<file path="config.mk">
export PLATFORM = ihp-sg13g2
export DESIGN_NAME = arm_seq
export DESIGN_NICKNAME = d
export VERILOG_FILES = /design/src/rtl/arm_pkg.sv /design/src/rtl/arm_pc.sv /design/src/rtl/arm_seq.sv
export SDC_FILE = /design/constraint.sdc
export NUM_CORES = 1
export LEC_CHECK = 0
export BUFFER_PORTS_ARGS = -buffer_cell sg13g2_buf_2
export CAP_MARGIN = 0
export CORE_MARGIN = 35
export CORE_UTILIZATION = 50
export DETAILED_ROUTE_END_ITERATION = 8
export PLACE_DENSITY_LB_ADDON = 0.1
export SYNTH_ARGS = -nofsm -noshare
export SYNTH_HDL_FRONTEND = slang
export SYNTH_SLANG_ARGS = --single-unit
export TNS_END_PERCENT = 10
</file>
<file path="constraint.sdc">
create_clock -name clk -period 2.4 [get_ports clk]
set_input_delay 0.36 -clock clk [delete_from_list [all_inputs] [get_ports clk]]
set_output_delay 0.36 -clock clk [all_outputs]
set_load 0.03 [all_outputs]
</file>
<file path="src/rtl/arm_pkg.sv">
// Shared definitions for the arm_seq instruction sequencer: phase encodings,
// opcode constants and the halt sentinel word.
package arm_pkg;

  typedef enum logic [2:0] {
    ST_HALT  = 3'b000,
    ST_FETCH = 3'b001,
    ST_EXEC1 = 3'b010,
    ST_EXEC2 = 3'b100
  } state_e;

  localparam logic [3:0]  OP_LDR    = 4'b1110;
  localparam logic [3:0]  OP_BR     = 4'b0100;
  localparam logic [15:0] HALT_WORD = 16'hFFFF;

  // Sign-extend an 8-bit branch displacement to pc width.
  function automatic logic [15:0] br_offset(input logic [7:0] imm);
    return {{8{imm[7]}}, imm};
  endfunction

endpackage

</file>
<file path="src/rtl/arm_pc.sv">
// Program counter: holds pc, applies the post-fetch increment and the
// relative-branch add. Both updates wrap modulo 2^16.
module arm_pc (
  input  logic        clk_i,
  input  logic        rst_i,
  input  logic        inc_i,
  input  logic        br_i,
  input  logic [15:0] offset_i,
  output logic [15:0] pc_o
);

  logic [15:0] pc_d, pc_q;

  always_comb begin
    pc_d = pc_q;
    if (inc_i) begin
      pc_d = pc_q + 16'd1;
    end else if (br_i) begin
      pc_d = pc_q + offset_i;
    end
  end

  always_ff @(posedge clk_i) begin
    if (rst_i) begin
      pc_q <= 16'h0000;
    end else begin
      pc_q <= pc_d;
    end
  end

  assign pc_o = pc_q;

endmodule

</file>
<file path="src/rtl/arm_seq.sv">
// Fetch/execute sequencer: one-hot phase FSM plus instruction register.
// Define ARM_SEQ_BRANCH_EN to make opcode 4'b0100 a pc-relative branch.
module arm_seq
  import arm_pkg::*;
(
  input  logic        clk,
  input  logic        rst,
  output logic        imem_req,
  output logic [15:0] imem_addr,
  input  logic        imem_ack,
  input  logic [15:0] imem_data,
  output logic        dmem_req,
  input  logic        dmem_ack,
  output logic [15:0] inst,
  output logic [2:0]  state,
  output logic [15:0] pc,
  output logic        halt
);

  state_e      state_d, state_q;
  logic [15:0] inst_d, inst_q;
  logic        halt_d, halt_q;
  logic        pc_inc, pc_br;

  always_comb begin
    state_d = state_q;
    inst_d  = inst_q;
    pc_inc  = 1'b0;
    pc_br   = 1'b0;
    unique case (state_q)
      ST_FETCH: begin
        if (imem_ack) begin
          inst_d = imem_data;
          if (imem_data == HALT_WORD) begin
            state_d = ST_HALT;
          end else begin
            pc_inc  = 1'b1;
            state_d = ST_EXEC1;
          end
        end
      end
      ST_EXEC1: begin
        if (inst_q[15:12] == OP_LDR) begin
          state_d = ST_EXEC2;
        end else begin
          state_d = ST_FETCH;
`ifdef ARM_SEQ_BRANCH_EN
          pc_br = (inst_q[15:12] == OP_BR);
`else
          pc_br = 1'b0;
`endif
        end
      end
      ST_EXEC2: begin
        if (dmem_ack) begin
          state_d = ST_FETCH;
        end
      end
      ST_HALT: begin
        state_d = ST_HALT;
      end
      default: begin
        state_d = ST_FETCH;
      end
    endcase
    halt_d = (state_d == ST_HALT);
  end

  always_ff @(posedge clk) begin
    if (rst) begin
      state_q <= ST_FETCH;
      inst_q  <= 16'h0000;
      halt_q  <= 1'b0;
    end else begin
      state_q <= state_d;
      inst_q  <= inst_d;
      halt_q  <= halt_d;
    end
  end

  arm_pc u_pc (
    .clk_i    (clk),
    .rst_i    (rst),
    .inc_i    (pc_inc),
    .br_i     (pc_br),
    .offset_i (br_offset(inst_q[7:0])),
    .pc_o     (pc)
  );

  assign state     = state_q;
  assign inst      = inst_q;
  assign halt      = halt_q;
  assign imem_addr = pc;
  assign imem_req  = (state_q == ST_FETCH);
  assign dmem_req  = (state_q == ST_EXEC2);

endmodule
</file>
==> flow_summary_export.csv, run 1 <==
group,metric,value,unit
power,p_seq_share,68.3,%
timing,slew_headroom,85.88,%
clock_network,cts-root-buf,"buf_4",
run_status,status,"complete, no violations",
yosys,ys_seq_area_share,53.94,%
flow_run,cap_violations,0,
timing,slew_viol_final,0,
cells_and_area,nNetsFinal,326,
clock_network,cts_tree,"built",
timing,fmax,0.6658,GHz
clock_network,cts_max_level,3,
routing,via_per_inst,5.029,
power,irDropWorstVdd,4.270,mV
routing,post_drt_wl_per_cell,24.73,um
yosys,synth_area_leaders,"dfrbpq_1, nand2_1, a21oi_1",
clock_network,cts_buffers,9,
routing,ant_nets,0,
grt,grtUsageTotal,4.537,%
grt,grt_max_degree,9,
timing,skew,0.003129,ns
routing,first_iter_violations,75,
timing,tightest_slew,0.3541,ns
yosys,synthesis.area,3270,sq um
die,core,6096,sq um
critical_path,worstPathRequired,2.50,ns
routing,drc,0,
placement,gp_congestion,0.5453,
timing,rsz0062_at_grt,"no",
routing,vias,1549,
yosys,synth_flop_cell,"dfrbpq_1",
critical_path,end_kind,"flop",
yosys,synthDistinctLibCells,25,
routing,wl,7618,um
clock_network,post-cts-setup-buffers,0,
critical_path,r2r_slack,0.90,ns
clock_network,cts_hold_buf,0,
critical_path,criticalPathCategory,"flop to flop",
die,die_y,150.9,um
critical_path,path_max_fanout,8,
critical_path,ff2ff_path_depth,5,
clock_network,cts.repair.resized,0,
placement,placedCellCount,295,
hold_path,min_path_type,"flop to flop",
clock_network,cts_buffer_depth,2,
die,rows,20,
timing,min_period_over_period,62.58,%
timing,final-hold-violation-count,0,
yosys,syn_avg_cell_area,16.35,sq um
timing,setup_viol,0,
power,clock_power_share,22.0,%
power,internal-power,1.022,mW
grt,grt_pass1_wl,10990,um
timing,holdWs,0.2993,ns
cells_and_area,diodes,0,
cells_and_area,drive_gt1_share,27.27,%
die,initial_core_util,53.63,%
timing,setup_ws,0.8980,ns
power,power_switching,222.6,uW
power,power.share.switching,17.89,%
yosys,netlist.area_leader.share,53.94,%
yosys,ys_seq_elements,36,
power,leakage,128.6,nW
timing,fin_crit,1.502,ns
critical_path,crit_arrival,1.61,ns
die,ios,74,
grt,grt_pass1_vias,1604,
yosys,netlist_instances,200,
cells_and_area,fin_util,69.61,%
yosys,netlist.top_cell.by_area,"dfrbpq_1",
die,dieArea,22760,sq um
power,p_comb_share,9.7,%
cells_and_area,design_area,4244,sq um
clock_network,cts_sinks,36,
cells_and_area,fin_cells,308,
placement,numPortBuffers,73,
hold_path,hold_depth,2,
critical_path,critPathLaunchType,"flop",
die,taps,0,
yosys,synth_warnings,1,
timing,drv_fanout,0,
clock_network,clk_latency,0.22,ns
grt,grt_antenna_before_repair,0,
power,p_per_area,293.3,nW/um^2
routing,dr.pass1.iters,4,
timing,tns,0,ns
grt,gr-total-overflow,0,
placement,placed_area,4091,sq um
cells_and_area,areaGrowthSynthToFinish,29.80,%
clock_network,clk_pin_slew_worst_paths,0.04,ns
placement,dp_hpwl,6393,um
die,die_w,150.9,um
placement,dp_slack,0.8537,ns
power,finalPower,1.245,mW
## cells by family after synthesis
kind of cell           after synthesis  share of synthesized area, %
AO/OA/AOI/OAI                       26                         7.436
XOR/XNOR                             9                         3.996
buffers and inverters               30                         6.326
flip-flops                          36                         53.94
multiplexers                         5                         2.775
other                                1                        0.2220
AND/OR/NAND/NOR                     93                         25.31
## cell usage after synthesis, drive strengths merged (2+ instances only)
cell type / instances
buf: 24
xnor2: 6
inv: 6
nor3: 4
or4: 2
a21oi: 21
dfrbpq: 36
a21o: 2
nand4: 7
and4: 4
nand3: 9
nor2b: 5
nand2: 36
o21ai: 3
nor4: 3
xor2: 3
and2: 2
mux2: 5
nor2: 17
## registers in the layout, summed over array words and instances (netlist names)
signal     count
inst          16
u_pc.pc_o     16
state          3
halt           1
## final timing paths
check                  end      from
max reg2reg  u_pc.pc_o[10]  state[1]
max          u_pc.pc_o[10]  state[1]
min reg2reg        inst[2]   inst[2]
min                inst[2]   inst[2]
## power groups by stage
stage	Combinational [mW]	Sequential, mW	Clock (mW)
after floorplan	0.0487	0.881	0
after global placement	0.121	0.859	0
after detailed placement	0.122	0.859	0
after CTS	0.122	0.850	0.283
after global routing	0.133	0.851	0.301
final	0.120	0.850	0.274
## area by class of cell
cell class / instances / area [sq um]
tie cells: 36 / 261.3
flip-flops and latches: 36 / 1764
clock buffers: 9 / 130.6
repair buffers: 84 / 742.1
clock inverters: 4 / 21.77
multi-input cells: 133 / 1292
inverters: 6 / 32.66
fillers: 340 / 1853
## layer usage
metal / GRT usage (%) / part of all wire, % / wire, um / vias to the layer above
Metal1: - / - / - / 863
Metal2: 10.91 / 55 / 4187 / 672
Metal3: 7.571 / 44 / 3368 / 14
Metal4: 0 / 0.81 / 62 / 0
Metal5: 0 / 0 / 0 / -
## critical path, stage by stage (launching register included)
cell      delay, ns
dfrbpq_1       0.23
nor2_1         0.12
nand3_1        0.33
nor4_2         0.35
nand4_1        0.19
mux2_1         0.16
## layout by cell type (no fill, tap or decap)
master and instances:
buf_2 73, nand2_1 36, dfrbpq_1 36, tiehi 36, a21oi_1 21, nor2_1 17, buf_1 11, inv_1 10
nand3_1 9, buf_4 9, nand4_1 7, xnor2_1 6, nor2b_1 5, mux2_1 5, and4_1 4, nor3_1 4
xor2_1 3, o21ai_1 3, and2_1 2, nor4_2 2, or4_1 2, a21o_1 2, and3_1 1, nand2b_1 1
or2_1 1, or3_1 1, nor4_1 1
Power figures use the tool's default switching activity.
==> run 2: changes to the inputs <==
CORE_UTILIZATION = 45   (was 50)
clock period = 1.3 ns   (was 2.4 ns; I/O delays follow)
==> run 2 against run 1 <==
  * Non-clock buffer count grew 16
  * Total power up 86%
  * Register-to-register slack got worse by 0.80 ns
  * Global-route usage fell by 0.065 points
  * Wire length increased by 5.5%
==> flow_summary_export.csv, run 2 (same netlist as run 1, synthesis figures left out) <==
group,metric,value,unit
routing,dr.pass1.iters,4,
die,ios,74,
timing,min_period_over_period,92.52,%
flow_run,cap_violations,0,
cells_and_area,register_area,1771,sq um
critical_path,r2r_end,"u_pc.pc_o[15]",
power,p_per_area,528.2,nW/um^2
timing,setup_viol,0,
placement,placedCellCount,307,
timing,holdWs,0.1473,ns
clock_network,cts_hold_buf,0,
cells_and_area,drive_gt1_share,28.09,%
critical_path,crit_slowest_cell,"dfrbpq_1",
power,power_switching,424.8,uW
grt,grt_max_degree,9,
routing,wl,8036,um
routing,first_iter_violations,81,
timing,tns,0,ns
die,die_w,155.2,um
critical_path,reg2reg_from,"u_pc.pc_o[9]",
critical_path,path_max_fanout,6,
timing,fin_crit,1.203,ns
die,rows,21,
timing,slew_headroom,90.80,%
die,dieArea,24100,sq um
routing,via_per_inst,4.802,
critical_path,r2r_slack,0.1,ns
clock_network,clk_latency,0.22,ns
power,irDropWorstVdd,4.060,mV
critical_path,end_kind,"flop",
grt,gr-total-overflow,0,
critical_path,criticalPathCategory,"flop to flop",
hold_path,min_path_type,"input port to flop",
cells_and_area,areaGrowthSynthToFinish,34.18,%
die,taps,0,
placement,gp_congestion,0.5288,
power,p_comb_share,10.1,%
cells_and_area,final_cell_mix,"buf_2, nand2_1, tiehi",
routing,drc,0,
critical_path,path_cells,"and4_1, nand4_1, or4_1, or3_1, a21oi_1",
grt,grt_pass1_vias,1645,
hold_path,hold_end,"inst[8]",
grt,grt_pass1_wl,11460,um
die,initial_core_util,48.48,%
die,core,6744,sq um
timing,skew,0.003161,ns
cells_and_area,nNetsFinal,342,
placement,numPortBuffers,73,
critical_path,ff2ff_path_depth,5,
power,leakage,162.6,nW
timing,slew_viol_final,0,
clock_network,clk_pin_slew_worst_paths,0.04,ns
routing,post_drt_wl_per_cell,24.80,um
routing,wl_metal2,4234,um
timing,rsz0062_at_grt,"no",
critical_path,worstPathRequired,1.40,ns
hold_path,hold_start,"imem_data[8]",
timing,fmax,0.8315,GHz
grt,grtUsageTotal,4.472,%
grt,grt_antenna_before_repair,0,
power,p_seq_share,67.5,%
clock_network,cts_buffers,9,
critical_path,crit_arrival,1.30,ns
clock_network,cts_buffer_depth,2,
hold_path,hold_depth,3,
timing,final-hold-violation-count,0,
placement,dp_hpwl,6865,um
clock_network,cts_sinks,36,
routing,vias,1556,
power,power.share.switching,18.33,%
power,clock_power_share,22.3,%
cells_and_area,diodes,0,
cells_and_area,nFillCells,379,
cells_and_area,final_common_cell,"buf_2",
clock_network,cts_max_level,3,
timing,drv_fanout,0,
cells_and_area,multi_input_area,1310,sq um
cells_and_area,fin_cells,324,
timing,tightest_slew,0.2306,ns
run_status,status,"complete, no violations",
power,internal-power,1.892,mW
clock_network,cts-root-buf,"buf_4",
die,die_y,155.2,um
routing,route.metal4.wl,69,um
clock_network,cts_tree,"built",
routing,ant_nets,0,
routing,wl_metal3,3732,um
critical_path,max_stage_delay,0.24,ns
critical_path,critPathLaunchType,"flop",
run 2: cell count changes in the layout (fill, tap and decap cells not counted), sizes merged:
cell,change
buf,+16
run 2: critical path, delay by kind of cell (launching register included):
kind / cells / cell delay [ns]
DFF: 1 / 0.24
and+or+nand+nor: 4 / 0.77
AOI/OAI and AO/OA: 1 / 0.07
run 2: stage by stage:
stage / worst slack (ns) / util (%) / area (sq um) / power, mW
after global routing: 0.01391 / 65.05 / 4387 / 2.399
after floorplan: 0.01442 / - / 3531 / 1.718
final: 0.09728 / 65.05 / 4387 / 2.317
after global placement: -0.01278 / 62.07 / 4186 / 1.816
after CTS: 0.02574 / 64.33 / 4338 / 2.339
after detailed placement: -0.007719 / 62.07 / 4186 / 1.821
run 2: area by class of cell:
class                      instances  share of cell area (%)
clock buffer                       9                   2.978
multi-input combinational        133                   29.86
timing repair buffer             100                   19.60
sequential                        36                   40.36
tie                               36                   5.955
inverter                           6                  0.7444
clock inverter                     4                  0.4963
run 2: timing repair:
item	4_1_cts	5_1_grt
setup endpoints to repair	1	6
gates resized for setup	0	2
gates cloned	0	0
pin swaps	1	2
setup buffers	0	4
endpoints found under the hold margin	0	0
run 2: routing by layer:
layer | up-vias | global-route usage [%] | share of wire [%]
Metal1 | 900 | - | -
Metal2 | 643 | 10.62 | 53
Metal3 | 13 | 7.565 | 46
Metal4 | 0 | 0 | 0.86
Metal5 | - | 0 | 0
run 2: how the worst max path moves through the flow:
stage                             from             to  slack [ns]  cells past startpoint
after floorplan           u_pc.pc_o[2]  u_pc.pc_o[10]        0.01                      5
after global placement    u_pc.pc_o[3]  u_pc.pc_o[10]       -0.01                      5
after detailed placement  u_pc.pc_o[3]  u_pc.pc_o[10]      -0.008                      5
after CTS                     state[1]  u_pc.pc_o[10]        0.03                      5
after global routing      u_pc.pc_o[9]  u_pc.pc_o[15]        0.01                      5
final                     u_pc.pc_o[9]  u_pc.pc_o[15]         0.1                      5
run 2: power by group through the flow:
stage	Sequential [mW]	Clock [mW]	Combinational, mW
3_5_place_dp	1.58	0	0.238
5_1_grt	1.57	0.573	0.260
2_1_floorplan	1.63	0	0.0899
6_report	1.56	0.517	0.235
3_3_place_gp	1.58	0	0.235
4_1_cts	1.57	0.534	0.239
==> run 3: changes to the inputs <==
ABC_AREA = 1   (was not set)
==> run 3 against run 2 <==
  * Clock skew up 0.00091 ns
  * First-iteration DRC count fell by 11%
  * Largest cell class unchanged
  * Via count shrank 1.9%
  * Total power rose by 2.0%
  * Design area is 3.7% lower
  * Critical path type unchanged
==> flow_summary_export.csv, run 3 <==
group,metric,value,unit
critical_path,critPathLaunchType,"flop",
grt,top_usage_layer,"Metal2",
power,internal-power,1.919,mW
cells_and_area,nNetsFinal,347,
power,power.share.switching,18.81,%
routing,first_iter_violations,72,
die,die_y,153.7,um
critical_path,path_max_fanout,5,
clock_network,cts_max_level,3,
yosys,synth_flop_cell,"dfrbpq_1",
cells_and_area,drive_gt1_share,29.79,%
die,die_w,153.7,um
yosys,synthTopCellsByCount,"dfrbpq_1, inv_1, nor2_1",
critical_path,ff2ff_path_depth,9,
yosys,synthesis.area,3155,sq um
yosys,netlist_instances,212,
timing,min_period_over_period,95.04,%
yosys,synth_warnings,1,
power,irDropWorstVdd,3.551,mV
grt,grt_pass1_wl,10990,um
routing,via_per_inst,4.641,
yosys,synth_area_leaders,"dfrbpq_1, nor2_1, inv_1",
die,ios,74,
grt,grt_max_degree,9,
timing,setup_ws,0.06446,ns
clock_network,cts_sinks,36,
grt,grt_pass1_vias,1657,
yosys,netlist.area_leader.share,55.89,%
clock_network,cts_buffers,9,
placement,numPortBuffers,73,
power,clock_power_share,21.7,%
routing,ant_nets,0,
critical_path,max_stage_delay,0.20,ns
yosys,netlist.top_cell.by_area,"dfrbpq_1",
clock_network,cts_hold_buf,0,
timing,setup_viol,0,
critical_path,criticalPathCategory,"flop to flop",
hold_path,min_path_type,"input port to flop",
yosys,ys_seq_elements,36,
yosys,synthDistinctLibCells,22,
die,dieArea,23630,sq um
grt,grtUsageTotal,4.339,%
power,leakage,167.3,nW
cells_and_area,areaGrowthSynthToFinish,33.93,%
routing,route.metal4.wl,86,um
grt,gr-total-overflow,0,
die,taps,0,
critical_path,crit_arrival,1.34,ns
routing,wl_metal2,4137,um
cells_and_area,nFillCells,371,
timing,tns,0,ns
power,power_switching,444.7,uW
routing,post_drt_wl_per_cell,23.08,um
routing,drc,0,
timing,final-hold-violation-count,0,
cells_and_area,register_area,1776,sq um
grt,use_metal2,10.43,%
die,core,6630,sq um
cells_and_area,final_common_cell,"buf_2",
yosys,syn_avg_cell_area,14.88,sq um
power,p_seq_share,67.2,%
clock_network,clk_pin_slew_worst_paths,0.04,ns
clock_network,cts_tree,"built",
critical_path,worstPathRequired,1.41,ns
routing,wl,7593,um
die,initial_core_util,47.59,%
clock_network,clk_latency,0.22,ns
placement,dp_hpwl,6413,um
timing,skew,0.004069,ns
die,rows,21,
flow_run,cap_violations,0,
timing,slew_headroom,92.10,%
hold_path,hold_depth,3,
yosys,synthXorXnorAreaFrac,0.4600,%
routing,wl_metal3,3369,um
cells_and_area,diodes,0,
power,p_comb_share,11.1,%
placement,gp_congestion,0.5128,
critical_path,path_cells,"inv_2, nor4_2, nor2b_2, nand4_1, buf_2, nor3_2, nand3_1, nand2_1, nor2_1",
grt,metal3_usage,7.242,%
placement,dp_slack,-0.01835,ns
yosys,synth-compound-area-share,10.87,%
timing,slew_viol_final,0,
yosys,synth-simple-area-share,21.79,%
grt,grt_antenna_before_repair,0,
yosys,synth_most_common_cell,"dfrbpq_1",
clock_network,cts-root-buf,"buf_4",
yosys,ys_seq_area_share,55.89,%
critical_path,crit_slowest_cell,"dfrbpq_2",
timing,fmax,0.8094,GHz
power,p_per_area,559.4,nW/um^2
cells_and_area,multi_input_area,1060,sq um
clock_network,cts_buffer_depth,2,
timing,rsz0062_at_grt,"yes",
grt,metal4_usage,0,%
routing,vias,1527,
timing,fin_crit,1.236,ns
timing,drv_fanout,0,
routing,dr.pass1.iters,4,
cells_and_area,final_cell_mix,"buf_2, inv_1, tiehi",
run_status,status,"complete, no violations",
critical_path,end_kind,"flop",
yosys,muxShareOfSynthArea,0,%
yosys,synth_comb_area_leader,"simple AND/OR/NAND/NOR gates",
timing,tightest_slew,0.1980,ns
run 3: per-stage QoR:
step	hold slack (ns)	power (mW)	utilization, %	std cells	area [sq um]
after CTS	0.1324	2.380	62.75	324	4160
final	0.1385	2.364	63.74	329	4226
after floorplan	0.2945	1.752	-	247	3409
after global routing	0.1293	2.457	63.74	329	4226
after global placement	0.2936	1.858	60.21	309	3992
after detailed placement	0.2969	1.864	60.21	309	3992
run 3: worst paths after layout:
kind,from,to,slack (ns)
max,state[0],u_pc.pc_o[15],0.06
min,imem_data[4],inst[4],0.14
max reg2reg,state[0],u_pc.pc_o[15],0.06
min reg2reg,inst[13],inst[13],0.31
run 3: area by class of cell:
cell class	count	share of cell area, %
sequential	36	42.04
multi-input combinational	120	25.08
inverter	33	4.294
timing repair buffer	91	18.81
tie	36	6.183
clock inverter	4	0.5152
clock buffer	9	3.091
run 3: metal layers:
metal,up-vias,part of all wire (%)
Metal1,887,-
Metal2,630,54
Metal3,10,44
Metal4,0,1.1
Metal5,-,0
run 3: timing repair:
item	CTS	global route
pin swaps	1	3
resized for setup	0	12
setup endpoints to repair	3	10
setup buffers	2	5
run 3: kinds of logic (layout without fill, tap and decap cells):
| kind of cell | count (synthesis) | count (layout) |
|---|---|---|
| buf+inv | 55 | 137 |
| xor+xnor | 1 | 1 |
| compound gates | 37 | 37 |
| flops | 36 | 36 |
| other cells | 1 | 36 |
| simple gates | 82 | 82 |
run 3: critical path, delay by kind of cell, from the launching register on:
| kind | cells | cell delay (ns) |
|---|---|---|
| buf+inv | 2 | 0.15 |
| simple gates | 7 | 0.78 |
| flops | 1 | 0.20 |
run 3: power by group through the flow:
stage / logic (mW) / registers [mW] / clock network, mW
detailed placement: 0.259 / 1.60 / 0
CTS: 0.260 / 1.59 / 0.533
global route: 0.292 / 1.59 / 0.574
finish: 0.262 / 1.59 / 0.513
global placement: 0.256 / 1.60 / 0
floorplan: 0.0950 / 1.66 / 0
